==> config.mk <==
export PLATFORM = asap7
export DESIGN_NAME = drbg_out_buffer
export DESIGN_NICKNAME = d
export VERILOG_FILES = /design/src/rtl/drbg_out_buffer.sv
export SDC_FILE = /design/constraint.sdc
export NUM_CORES = 1
export LEC_CHECK = 0
export BUFFER_PORTS_ARGS = -buffer_cell BUFx2_ASAP7_75t_R
export CAP_MARGIN = 40
export CORE_UTILIZATION = 45
export CORNER = TC
export DETAILED_ROUTE_END_ITERATION = 16
export PLACE_DENSITY = 0.71
export SLEW_MARGIN = 20
export SYNTH_ARGS = -nofsm -noshare
export SYNTH_HDL_FRONTEND = slang
export SYNTH_SLANG_ARGS = --single-unit
==> constraint.sdc <==
# times in ps, capacitances in fF
create_clock -name clk -period 500 [get_ports clk]
set_input_delay 50 -clock clk [delete_from_list [all_inputs] [get_ports clk]]
set_output_delay 50 -clock clk [all_outputs]
set_load 2 [all_outputs]
==> src/rtl/drbg_out_buffer.sv <==
// Block FIFO behind the CTR-DRBG that serves 128-bit random blocks as OUT_W-bit words, MSB first.
// Define DRBG_OUTBUF_ZEROIZE_EN to wipe consumed entries, and all entries on reset or flush.
module drbg_out_buffer #(
  parameter int unsigned DEPTH     = 4,
  parameter int unsigned OUT_W     = 32,
  parameter int unsigned LOW_WATER = 1
) (
  input  logic                    clk,
  input  logic                    rst_n,
  input  logic                    in_valid_i,
  output logic                    in_ready_o,
  input  logic [127:0]            in_data_i,
  output logic                    out_valid_o,
  input  logic                    out_ready_i,
  output logic [OUT_W-1:0]        out_data_o,
  input  logic                    flush_i,
  output logic [$clog2(DEPTH):0]  level_o,
  output logic                    empty_o,
  output logic                    full_o,
  output logic                    low_water_o,
  output logic [31:0]             words_out_o
);

  localparam int unsigned NumSlices = 128 / OUT_W;
  localparam int unsigned SliceW    = (NumSlices > 1) ? $clog2(NumSlices) : 1;
  localparam int unsigned PtrW      = $clog2(DEPTH);
  localparam int unsigned LvlW      = $clog2(DEPTH) + 1;

  logic [127:0]      mem_q [DEPTH];
  logic [PtrW-1:0]   wr_ptr_q, wr_ptr_d;
  logic [PtrW-1:0]   rd_ptr_q, rd_ptr_d;
  logic [LvlW-1:0]   level_q, level_d;
  logic [SliceW-1:0] slice_q, slice_d;
  logic [31:0]       words_q, words_d;
  logic              push, pop, pop_last;
  logic [127:0]      head_shifted;

  assign full_o      = (level_q == LvlW'(DEPTH));
  assign empty_o     = (level_q == '0);
  assign low_water_o = (level_q < LvlW'(LOW_WATER));
  assign level_o     = level_q;
  assign words_out_o = words_q;

  // A pop never frees space for a same-cycle push: in_ready_o looks only at stored level.
  assign in_ready_o  = !full_o && !flush_i;
  assign out_valid_o = !empty_o;

  assign push     = in_valid_i && in_ready_o;
  assign pop      = out_valid_o && out_ready_i && !flush_i;
  assign pop_last = pop && (slice_q == SliceW'(NumSlices - 1));

  // Shift the head entry so the current slice lands in the top OUT_W bits.
  assign head_shifted = mem_q[rd_ptr_q] << (32'(slice_q) * OUT_W);
  assign out_data_o   = out_valid_o ? head_shifted[127 -: OUT_W] : '0;

  always_comb begin
    wr_ptr_d = wr_ptr_q;
    rd_ptr_d = rd_ptr_q;
    level_d  = level_q;
    slice_d  = slice_q;
    words_d  = words_q;
    if (push) begin
      wr_ptr_d = wr_ptr_q + 1'b1;
    end
    if (pop) begin
      words_d = words_q + 32'd1;
      if (pop_last) begin
        slice_d  = '0;
        rd_ptr_d = rd_ptr_q + 1'b1;
      end else begin
        slice_d = slice_q + 1'b1;
      end
    end
    if (push && !pop_last) begin
      level_d = level_q + 1'b1;
    end else if (!push && pop_last) begin
      level_d = level_q - 1'b1;
    end
  end

  always_ff @(posedge clk) begin
    if (!rst_n || flush_i) begin
      wr_ptr_q <= '0;
      rd_ptr_q <= '0;
      level_q  <= '0;
      slice_q  <= '0;
      words_q  <= '0;
    end else begin
      wr_ptr_q <= wr_ptr_d;
      rd_ptr_q <= rd_ptr_d;
      level_q  <= level_d;
      slice_q  <= slice_d;
      words_q  <= words_d;
    end
  end

`ifdef DRBG_OUTBUF_ZEROIZE_EN
  // Head and tail only coincide when empty or full, so wipe and write never hit one entry.
  always_ff @(posedge clk) begin
    if (!rst_n || flush_i) begin
      for (int unsigned i = 0; i < DEPTH; i++) begin
        mem_q[i] <= '0;
      end
    end else begin
      if (pop_last) begin
        mem_q[rd_ptr_q] <= '0;
      end
      if (push) begin
        mem_q[wr_ptr_q] <= in_data_i;
      end
    end
  end
`else
  always_ff @(posedge clk) begin
    if (rst_n && push) begin
      mem_q[wr_ptr_q] <= in_data_i;
    end
  end
`endif

endmodule

==> flow_summary.json, run 1 <==
{
  "status": "finished, violations left",
  "violations": "setup timing",
  "power_frac_comb": 0.174,
  "overflow": 0,
  "cts_root_buffer": "BUFx8",
  "synthToLayoutAreaGrowth_pct": 16.6,
  "worstMarginPinSlew_ps": 274,
  "synth_xor_area_frac": 0.00789,
  "dp_hpwl_um": 6130,
  "synthFlopType": "DFFHQNx1",
  "clkPwrFrac": 0.317,
  "drv_slew": 0,
  "cpMostUsedCell": "BUFx6f",
  "start_kind": "flip-flop",
  "fp.dieH_um": 30.8,
  "hold_viol": 0,
  "path_class": "flip-flop to output port",
  "p_leak_nw": 433,
  "synth_seq_area_share": 0.434,
  "portBuffers": 204,
  "drive_above_1_share": 0.401,
  "cts-buffers-inserted": 30,
  "routed_wl_um": 9900,
  "critPathBufInv": 3,
  "crit_required_ps": 450,
  "synth_fa_ha_area_frac": 0,
  "nNetsFinal": 3598,
  "crit-reg2reg-launch": "level_o[1]",
  "yosys_warnings": 1,
  "num_io_pins": 205,
  "syn_nets": 3097,
  "crit_family": "compound AO/OA/AOI/OAI gates",
  "synth_compound_area_frac": 0.235,
  "ir_worst_vdd_mv": 4.10,
  "grt_max_degree": 124,
  "die_w_um": 30.8,
  "layout.cells.non_filler": 3753,
  "drt_iter0_drc": 688,
  "ys_seq_elements": 555,
  "wl_m2_um": 3660,
  "cts_num_sinks": 555,
  "rsz0062_at_grt": "yes",
  "cts_buffer_depth": 3,
  "wl_m3_um": 4720,
  "max-cap-violations": 0,
  "track_usage": 0.117,
  "via_count": 28700,
  "hp-class": "primary input to flip-flop",
  "drtPass1Iterations": 4,
  "place_area_um2": 382,
  "final.setup.tns_ps": -23.7,
  "async_flop_share": 0,
  "routedWlPerCell_um": 2.64,
  "hold_depth": 4,
  "clkTransAtPathRegs_ps": 20,
  "fmax_mhz": 1940,
  "synth_comb_area_leader": "simple AND/OR/NAND/NOR gates",
  "initial_core_util": 0.454,
  "yosysTopAreaCellShare": 0.434,
  "max_stage_delay_ps": 91,
  "setup_viol": 5,
  "power_density_nw_per_um2": 7440,
  "synth_top_area_cell": "DFFHQNx1",
  "place_ws_ps": 85.4,
  "cts_tree": "done",
  "final_antenna_net_count": 0,
  "p_sw_mw": 0.806,
  "core_area_um2": 822,
  "min_period_over_period": 1.03,
  "routed_via_density": 7.64,
  "syn_inst": 2964,
  "sequentialPowerShare": 0.510,
  "avgSynthCellArea_um2": 0.126,
  "min_from": "in_data_i[50]",
  "arrival_ps": 465,
  "design.die.area_um2": 949,
  "critical_path.slowest_cell": "DFFHQNx3",
  "synthSimpleGateAreaFrac": 0.240,
  "final.setup.worst_slack_ps": -15.1,
  "synth.cell_area_um2": 373,
  "path_cells": "BUFx6f -> BUFx6f -> OA211x2 -> OR3x1 -> AO33x2 -> BUFx2",
  "intPower_mw": 2.43,
  "finalCriticalPeriod_ps": 515,
  "rr_worst_depth": 7,
  "num_rows": 106,
  "swShare": 0.249,
  "routed-wl-m4_um": 1230,
  "grt_pass1_wl_um": 14300,
  "finalClockSkew_ps": 13.6,
  "dp_cells": 3238,
  "max_slew_margin": 0.143,
  "antenna_cells": 0,
  "critPathMaxFanout": 54,
  "first_global_vias": 25500,
  "clk_latency_ps": 108,
  "worst_setup_path_end_kind": "output port",
  "fin_area_um2": 435,
  "htree_levels": 1,
  "drc": 0,
  "ys_types": 35,
  "path_depth": 6,
  "place.gp.congestion": 0.593,
  "synth_area_leaders": "DFFHQNx1 (43%), NAND2x1 (9.5%), AO21x1 (9.4%)"
}
per-layer routing:
layer  part of all wire  up-vias  global-route usage
M1                    -    10800                   -
M2                 0.37    15700               0.275
M3                 0.48     1959               0.232
M4                 0.12      212              0.0362
M5                0.029        0              0.0282
M6                    0        0                   0
M7                    0        -                   0
power groups by stage:
stage | Clock (mW) | Combinational (mW) | Sequential [mW]
after detailed placement | 0 | 0.471 | 1.69
after global placement | 0 | 0.465 | 1.69
final | 1.02 | 0.561 | 1.65
after floorplan | 0 | 0.400 | 1.68
after CTS | 1.03 | 0.551 | 1.65
after global routing | 1.06 | 0.585 | 1.65
cell usage after synthesis, types with 2 or more instances:
library cell and instances:
AND3x1 21, DFFHQNx1 555, OR5x1 10, OA211x2 218, BUFx4f 5, AND5x1 2
XNOR2x2 13, OAI21x1 29, BUFx2 166, OR3x1 128, NAND2x1 404, AND2x2 170
INVx1 281, OR4x1 24, NOR2x1 232, XNOR2x1 4, AO33x2 32, AND3x2 6
AO21x1 400, INVx2 2, BUFx12f 2, AO31x2 2, AOI21x1 2, OA21x2 180
BUFx6f 7, OR2x2 8, AND4x1 5, BUFx3 49
sequential cells by signal (all words and copies together), names as in the netlist, named ones only:
register and flops:
rd_ptr_q 2, slice_q 2, mem_q 512, wr_ptr_q 2, level_o 3, words_out_o 32
final cells by class:
cell class,instances,area [µm²]
sequential,555,162
tap,266,7.76
clock buffer,45,12.4
fill,4006,387
inverter,284,12.5
timing repair buffer,698,57.9
clock inverter,9,1.74
multi-input combinational,1896,181
worst paths after layout:
| kind | slack [ps] | end |
|---|---|---|
| worst max register to register | 96 | mem_q[0][62] |
| worst max-delay path | -15 | out_data_o[4] |
| worst min-delay path | 3 | mem_q[2][50] |
| worst min register to register | 64 | words_out_o[6] |
stage by stage:
stage | util | hold slack [ps] | total power [mW]
after floorplan | - | 57.5 | 2.08
after global placement | 0.465 | 64.3 | 2.16
after detailed placement | 0.465 | 64.2 | 2.17
after CTS | 0.521 | 0.00168 | 3.23
after global routing | 0.529 | -1.34 | 3.30
final | 0.529 | 3.37 | 3.24
cells by family after synthesis:
| kind of cell | count (synthesis) |
|---|---|
| and+or+nand+nor | 1013 |
| AOI/OAI and AO/OA | 865 |
| DFF | 555 |
| buffers and inverters | 513 |
| xor gates and xnor gates | 18 |
worst reg2reg max path, delay by kind of cell (launching register included):
| kind | cells | stage delay [ps] |
|---|---|---|
| AND/OR/NAND/NOR | 3 | 189 |
| flip-flops | 1 | 70 |
| AO/OA/AOI/OAI | 2 | 75 |
| buffers and inverters | 2 | 61 |
timing repair:
item                                   4_1_cts  5_1_grt
setup buffers                                1        7
gates cloned                                 2       10
resized for setup                            7       45
setup endpoints to repair                   32       32
endpoints found under the hold margin      516       22
hold buffers                               421       19
pin swaps                                    3       19
cells in the final DEF, fill, tap and decap left out, types with 5 or more instances in the layout:
master,n
BUFx6f,18
OR4x1,24
NAND2x1,400
AO21x1,400
OA211x2,218
BUFx2,639
OR2x2,8
BUFx4f,6
OA21x2,180
INVx3,5
OR5x1,10
BUFx10,12
OR3x1,128
OAI21x1,29
DFFHQNx1,552
AND2x2,167
AND3x1,21
BUFx24,7
NOR2x1,232
AND3x2,6
BUFx16f,36
AO33x2,32
BUFx3,15
AND4x1,5
XNOR2x2,13
INVx1,279
No activity file was read; power rests on OpenSTA's default activity.
==> run 2, diff against run 1 <==
--- a/config.mk
+++ b/config.mk
@@ -10,6 +10,7 @@
 export CORE_UTILIZATION = 45
 export CORNER = TC
 export DETAILED_ROUTE_END_ITERATION = 16
+export MAX_ROUTING_LAYER = M5
 export PLACE_DENSITY = 0.71
 export SLEW_MARGIN = 20
 export SYNTH_ARGS = -nofsm -noshare
==> flow_summary.json, run 2 (same netlist as run 1, synthesis figures left out) <==
{
  "cts_tree": "done",
  "track_usage": 0.152,
  "cts_num_sinks": 555,
  "drc": 0,
  "htree_levels": 1,
  "place_area_um2": 383,
  "path_class": "flip-flop to output port",
  "num_rows": 106,
  "cts-buffers-inserted": 31,
  "finalClockSkew_ps": 13.3,
  "nNetsFinal": 3613,
  "drv_slew": 0,
  "status": "finished, violations left",
  "hp-class": "primary input to flip-flop",
  "fin_area_um2": 435,
  "design.die.area_um2": 949,
  "fin_util": 0.529,
  "dp_hpwl_um": 6220,
  "start_kind": "flip-flop",
  "core_area_um2": 822,
  "largest_reg_flops": 512,
  "place_ws_ps": 81.9,
  "mostFrequentLayoutCells": "BUFx2 (652), DFFHQNx1 (552), NAND2x1 (404), AO21x1 (400), INVx1 (278)",
  "min_period_over_period": 1.04,
  "critical_path.slowest_cell": "DFFHQNx3",
  "path_cells": "BUFx6f -> BUFx10 -> OA211x2 -> OR3x1 -> AO33x2 -> BUFx2",
  "setup_viol": 6,
  "violations": "setup timing",
  "max-cap-violations": 0,
  "routedWlPerCell_um": 2.62,
  "final_common_cell": "BUFx2",
  "clk_latency_ps": 109,
  "grt_pass1_wl_um": 14300,
  "p_leak_nw": 431,
  "ir_worst_vdd_mv": 4.19,
  "critPathMaxFanout": 65,
  "final.setup.worst_slack_ps": -21.8,
  "drive_above_1_share": 0.403,
  "worst_setup_path_end_kind": "output port",
  "overflow": 0,
  "cts_root_buffer": "BUFx8",
  "max_stage_delay_ps": 89,
  "clkTransAtPathRegs_ps": 18,
  "first_global_vias": 25400,
  "die_w_um": 30.8,
  "power_density_nw_per_um2": 7390,
  "fp.dieH_um": 30.8,
  "whs_ps": 5.51,
  "finalCriticalPeriod_ps": 522,
  "synthToLayoutAreaGrowth_pct": 16.6,
  "arrival_ps": 472,
  "antenna_cells": 0,
  "routed_via_density": 7.65,
  "final_antenna_net_count": 0,
  "routed_wl_um": 9870,
  "max_slew_margin": 0.269,
  "drt_iter0_drc": 727,
  "hold_viol": 0,
  "portBuffers": 204,
  "num_io_pins": 205,
  "cts_buffer_depth": 3,
  "fmax_mhz": 1920,
  "grt_max_degree": 124,
  "worstMarginPinSlew_ps": 234,
  "crit_required_ps": 450,
  "drtPass1Iterations": 4,
  "place.gp.congestion": 0.639,
  "finalPower_mw": 3.22,
  "top_register": "mem_q",
  "initial_core_util": 0.454,
  "via_count": 28800
}
[run 2: cell types whose count changed in the layout (fill, tap and decap cells not counted), sizes merged]
cell,change
BUF,+10
INV,+7
CKINVDC,+1
[run 2: worst paths after layout]
| path | startpoint | end | slack (ps) | depth (start not counted) |
|---|---|---|---|---|
| max | flip-flop | out_data_o[7] | -22 | 6 |
| min | in_data_i[71] | mem_q[1][71] | 6 | 4 |
| max reg2reg | level_o[1] | mem_q[2][94] | 81 | 7 |
| min reg2reg | rd_ptr_q[0] | flip-flop | 63 | 2 |
[run 2: power by group]
| group | switching [mW] | leakage (nW) | internal [mW] | total (mW) |
|---|---|---|---|---|
| logic | 0.214 | 287 | 0.346 | 0.560 |
| clock network | 0.497 | 20.2 | 0.509 | 1.01 |
| registers | 0.107 | 123 | 1.54 | 1.65 |
| total | 0.818 | 431 | 2.40 | 3.22 |
[run 2: repair_timing]
item,4_1_cts,5_1_grt
cloned,1,10
resized for setup,6,15
hold endpoints to repair,515,12
setup buffers,0,12
hold buffers,437,10
setup endpoints to repair,30,32
pin swaps,7,15
[run 2: final cells by class]
class,count,area (µm²)
repair buffers,712,58.2
clock buffers,41,11.5
multi-input cells,1896,181
flip-flops and latches,555,162
inverters,284,12.6
fillers,4096,387
well taps,266,7.76
clock inverters,17,2.61
[run 2: worst max-delay path, delay by kind of cell (launching register included)]
| kind | cells | cell delay, ps |
|---|---|---|
| simple gates | 1 | 29 |
| flops | 1 | 89 |
| buf+inv | 3 | 87 |
| compound gates | 2 | 117 |
[run 2: metrics by stage]
step	TNS (ps)	std cells
2_1_floorplan	0	2964
5_1_grt	-1.33	3771
6_report	-95.7	3771
3_5_place_dp	0	3242
3_3_place_gp	0	3242
4_1_cts	-3.31	3738
[run 2: per-layer routing]
metal / global-route usage / wire, µm
M7: - / 0
M6: - / 0
M5: 0.0233 / 291
M4: 0.0222 / 1150
M3: 0.235 / 4670
M2: 0.289 / 3750
==> run 3, diff against run 2 <==
--- a/config.mk
+++ b/config.mk
@@ -11,7 +11,7 @@
 export CORNER = TC
 export DETAILED_ROUTE_END_ITERATION = 16
 export MAX_ROUTING_LAYER = M5
-export PLACE_DENSITY = 0.71
+export PLACE_DENSITY = 0.74
 export SLEW_MARGIN = 20
 export SYNTH_ARGS = -nofsm -noshare
 export SYNTH_HDL_FRONTEND = slang
==> constraint.sdc (replaced) <==
# times in ps, capacitances in fF
create_clock -name clk -period 420 [get_ports clk]
set_input_delay 42 -clock clk [delete_from_list [all_inputs] [get_ports clk]]
set_output_delay 42 -clock clk [all_outputs]
set_load 2 [all_outputs]
==> flow_summary.json, run 3 (same netlist as run 1, synthesis figures left out) <==
{
  "status": "finished, violations left",
  "violations": "setup timing",
  "wl_m3_um": 4430,
  "place_ws_ps": 46.4,
  "crit_required_ps": 378,
  "place.gp.congestion": 0.638,
  "die_w_um": 30.8,
  "hold_viol": 0,
  "final_antenna_net_count": 0,
  "cts_root_buffer": "BUFx8",
  "antenna_cells": 0,
  "sequentialPowerShare": 0.497,
  "routed_via_density": 7.40,
  "drc": 0,
  "cts-buffers-inserted": 31,
  "worstMarginPinSlew_ps": 230,
  "num_io_pins": 205,
  "num_rows": 106,
  "via_count": 28700,
  "routedWlPerCell_um": 2.49,
  "top_register": "mem_q",
  "portBuffers": 204,
  "wl_m2_um": 3670,
  "dp_cells": 3272,
  "largest_reg_flops": 512,
  "fin_util": 0.545,
  "grt_max_degree": 72,
  "path_class": "flip-flop to output port",
  "drv_slew": 0,
  "start_kind": "flip-flop",
  "track_usage": 0.150,
  "fmax_mhz": 2130,
  "max_slew_margin": 0.281,
  "core_area_um2": 822,
  "place_area_um2": 386,
  "fin_area_um2": 448,
  "clk_latency_ps": 107,
  "initial_core_util": 0.454,
  "htree_levels": 1,
  "swShare": 0.245,
  "final.setup.worst_slack_ps": -48.6,
  "nNetsFinal": 3714,
  "cts_num_sinks": 555,
  "design.die.area_um2": 949,
  "dp_hpwl_um": 6210,
  "synthToLayoutAreaGrowth_pct": 20.1,
  "setup_viol": 32,
  "mostFrequentLayoutCells": "BUFx2 (685), DFFHQNx1 (551), NAND2x1 (403), AO21x1 (390), INVx1 (279)",
  "power_density_nw_per_um2": 8810,
  "hp-class": "primary input to flip-flop",
  "layout.cells.non_filler": 3872,
  "power_frac_comb": 0.177,
  "finalClockSkew_ps": 13.2,
  "grt_pass1_wl_um": 14100,
  "min_period_over_period": 1.12,
  "arrival_ps": 427,
  "first_global_vias": 24700,
  "clkPwrFrac": 0.326,
  "cts_tree": "done",
  "fp.dieH_um": 30.8,
  "finalCriticalPeriod_ps": 469,
  "ir_worst_vdd_mv": 4.41,
  "intPower_mw": 2.98,
  "clkTransAtPathRegs_ps": 21,
  "p_leak_nw": 462,
  "worst_setup_path_end_kind": "output port",
  "finalPower_mw": 3.95,
  "cts_buffer_depth": 3,
  "routed-wl-m4_um": 1150,
  "critPathMaxFanout": 46,
  "drtPass1Iterations": 4,
  "drive_above_1_share": 0.423,
  "overflow": 0,
  "rsz0062_at_grt": "yes",
  "drt_iter0_drc": 780,
  "routed_wl_um": 9640,
  "p_sw_mw": 0.966,
  "max-cap-violations": 0,
  "final_common_cell": "BUFx2"
}
## run 3: cell count changes in the layout (fill, tap and decap cells not counted), moves of 2 or more
cell     previous run  this run
AND2x4              2         0
BUFx3              20        48
AO21x1            400       390
BUFx6f             17        44
INVx8               0         2
BUFx10             13        15
BUFx12f             2        19
AO21x2              0        10
INVx3              10         6
AND2x2            168       170
BUFx24              5         7
BUFx2             652       685
## run 3: repair_timing
action	4_1_cts	5_1_grt
endpoints found under the setup margin	32	32
gates cloned	11	8
hold buffers	499	7
setup buffers	8	10
gates resized for setup	105	50
pin swaps	61	67
endpoints found under the hold margin	517	12
## run 3: final cells by class
type	count	area, µm²
Clock buffer	48	13.6
Clock inverter	10	1.21
Timing Repair Buffer	813	70.4
Sequential cell	555	162
Inverter	284	12.6
Fill cell	4045	374
Tap cell	266	7.76
Multi-Input combinational cell	1896	181
## run 3: path summary, 6_finish.rpt
check	endpoint	slack, ps	depth (start not counted)	from
setup / recovery	out_data_o[18]	-49	6	flip-flop
hold / removal	mem_q[1][12]	3	4	in_data_i[12]
setup reg to reg	mem_q[0][27]	36	7	level_o[1]
hold reg to reg	words_out_o[6]	64	1	words_out_o[6]
## run 3: per-layer routing
| metal | global-route usage | vias to the layer above | part of all wire |
|---|---|---|---|
| M6 | - | 0 | 0 |
| M7 | - | - | 0 |
| M1 | - | 11100 | - |
| M3 | 0.223 | 1885 | 0.46 |
| M2 | 0.280 | 15500 | 0.38 |
| M5 | 0.0319 | 0 | 0.041 |
| M4 | 0.0275 | 237 | 0.12 |
## run 3: through the flow
| stage | setup TNS [ps] | hold WS, ps |
|---|---|---|
| after global routing | -1350 | 0.535 |
| after detailed placement | 0 | 63.5 |
| after global placement | 0 | 64.2 |
| final | -1266 | 2.67 |
| after floorplan | 0 | 49.5 |
| after CTS | -1059 | 0.0243 |
## run 3: worst max-delay path: stages (launching register included)
cell and delay, ps:
DFFHQNx3 80, BUFx6f 32, BUFx16f 27, OA211x2 47, OR3x1 43, AO33x2 49, BUFx3 22
## run 3: power groups by stage
stage / logic, mW / registers (mW) / clock network, mW
6_report: 0.700 / 1.96 / 1.29
5_1_grt: 0.730 / 1.97 / 1.33
4_1_cts: 0.690 / 1.96 / 1.29
3_5_place_dp: 0.565 / 2.01 / 0
3_3_place_gp: 0.560 / 2.01 / 0
2_1_floorplan: 0.476 / 2.01 / 0
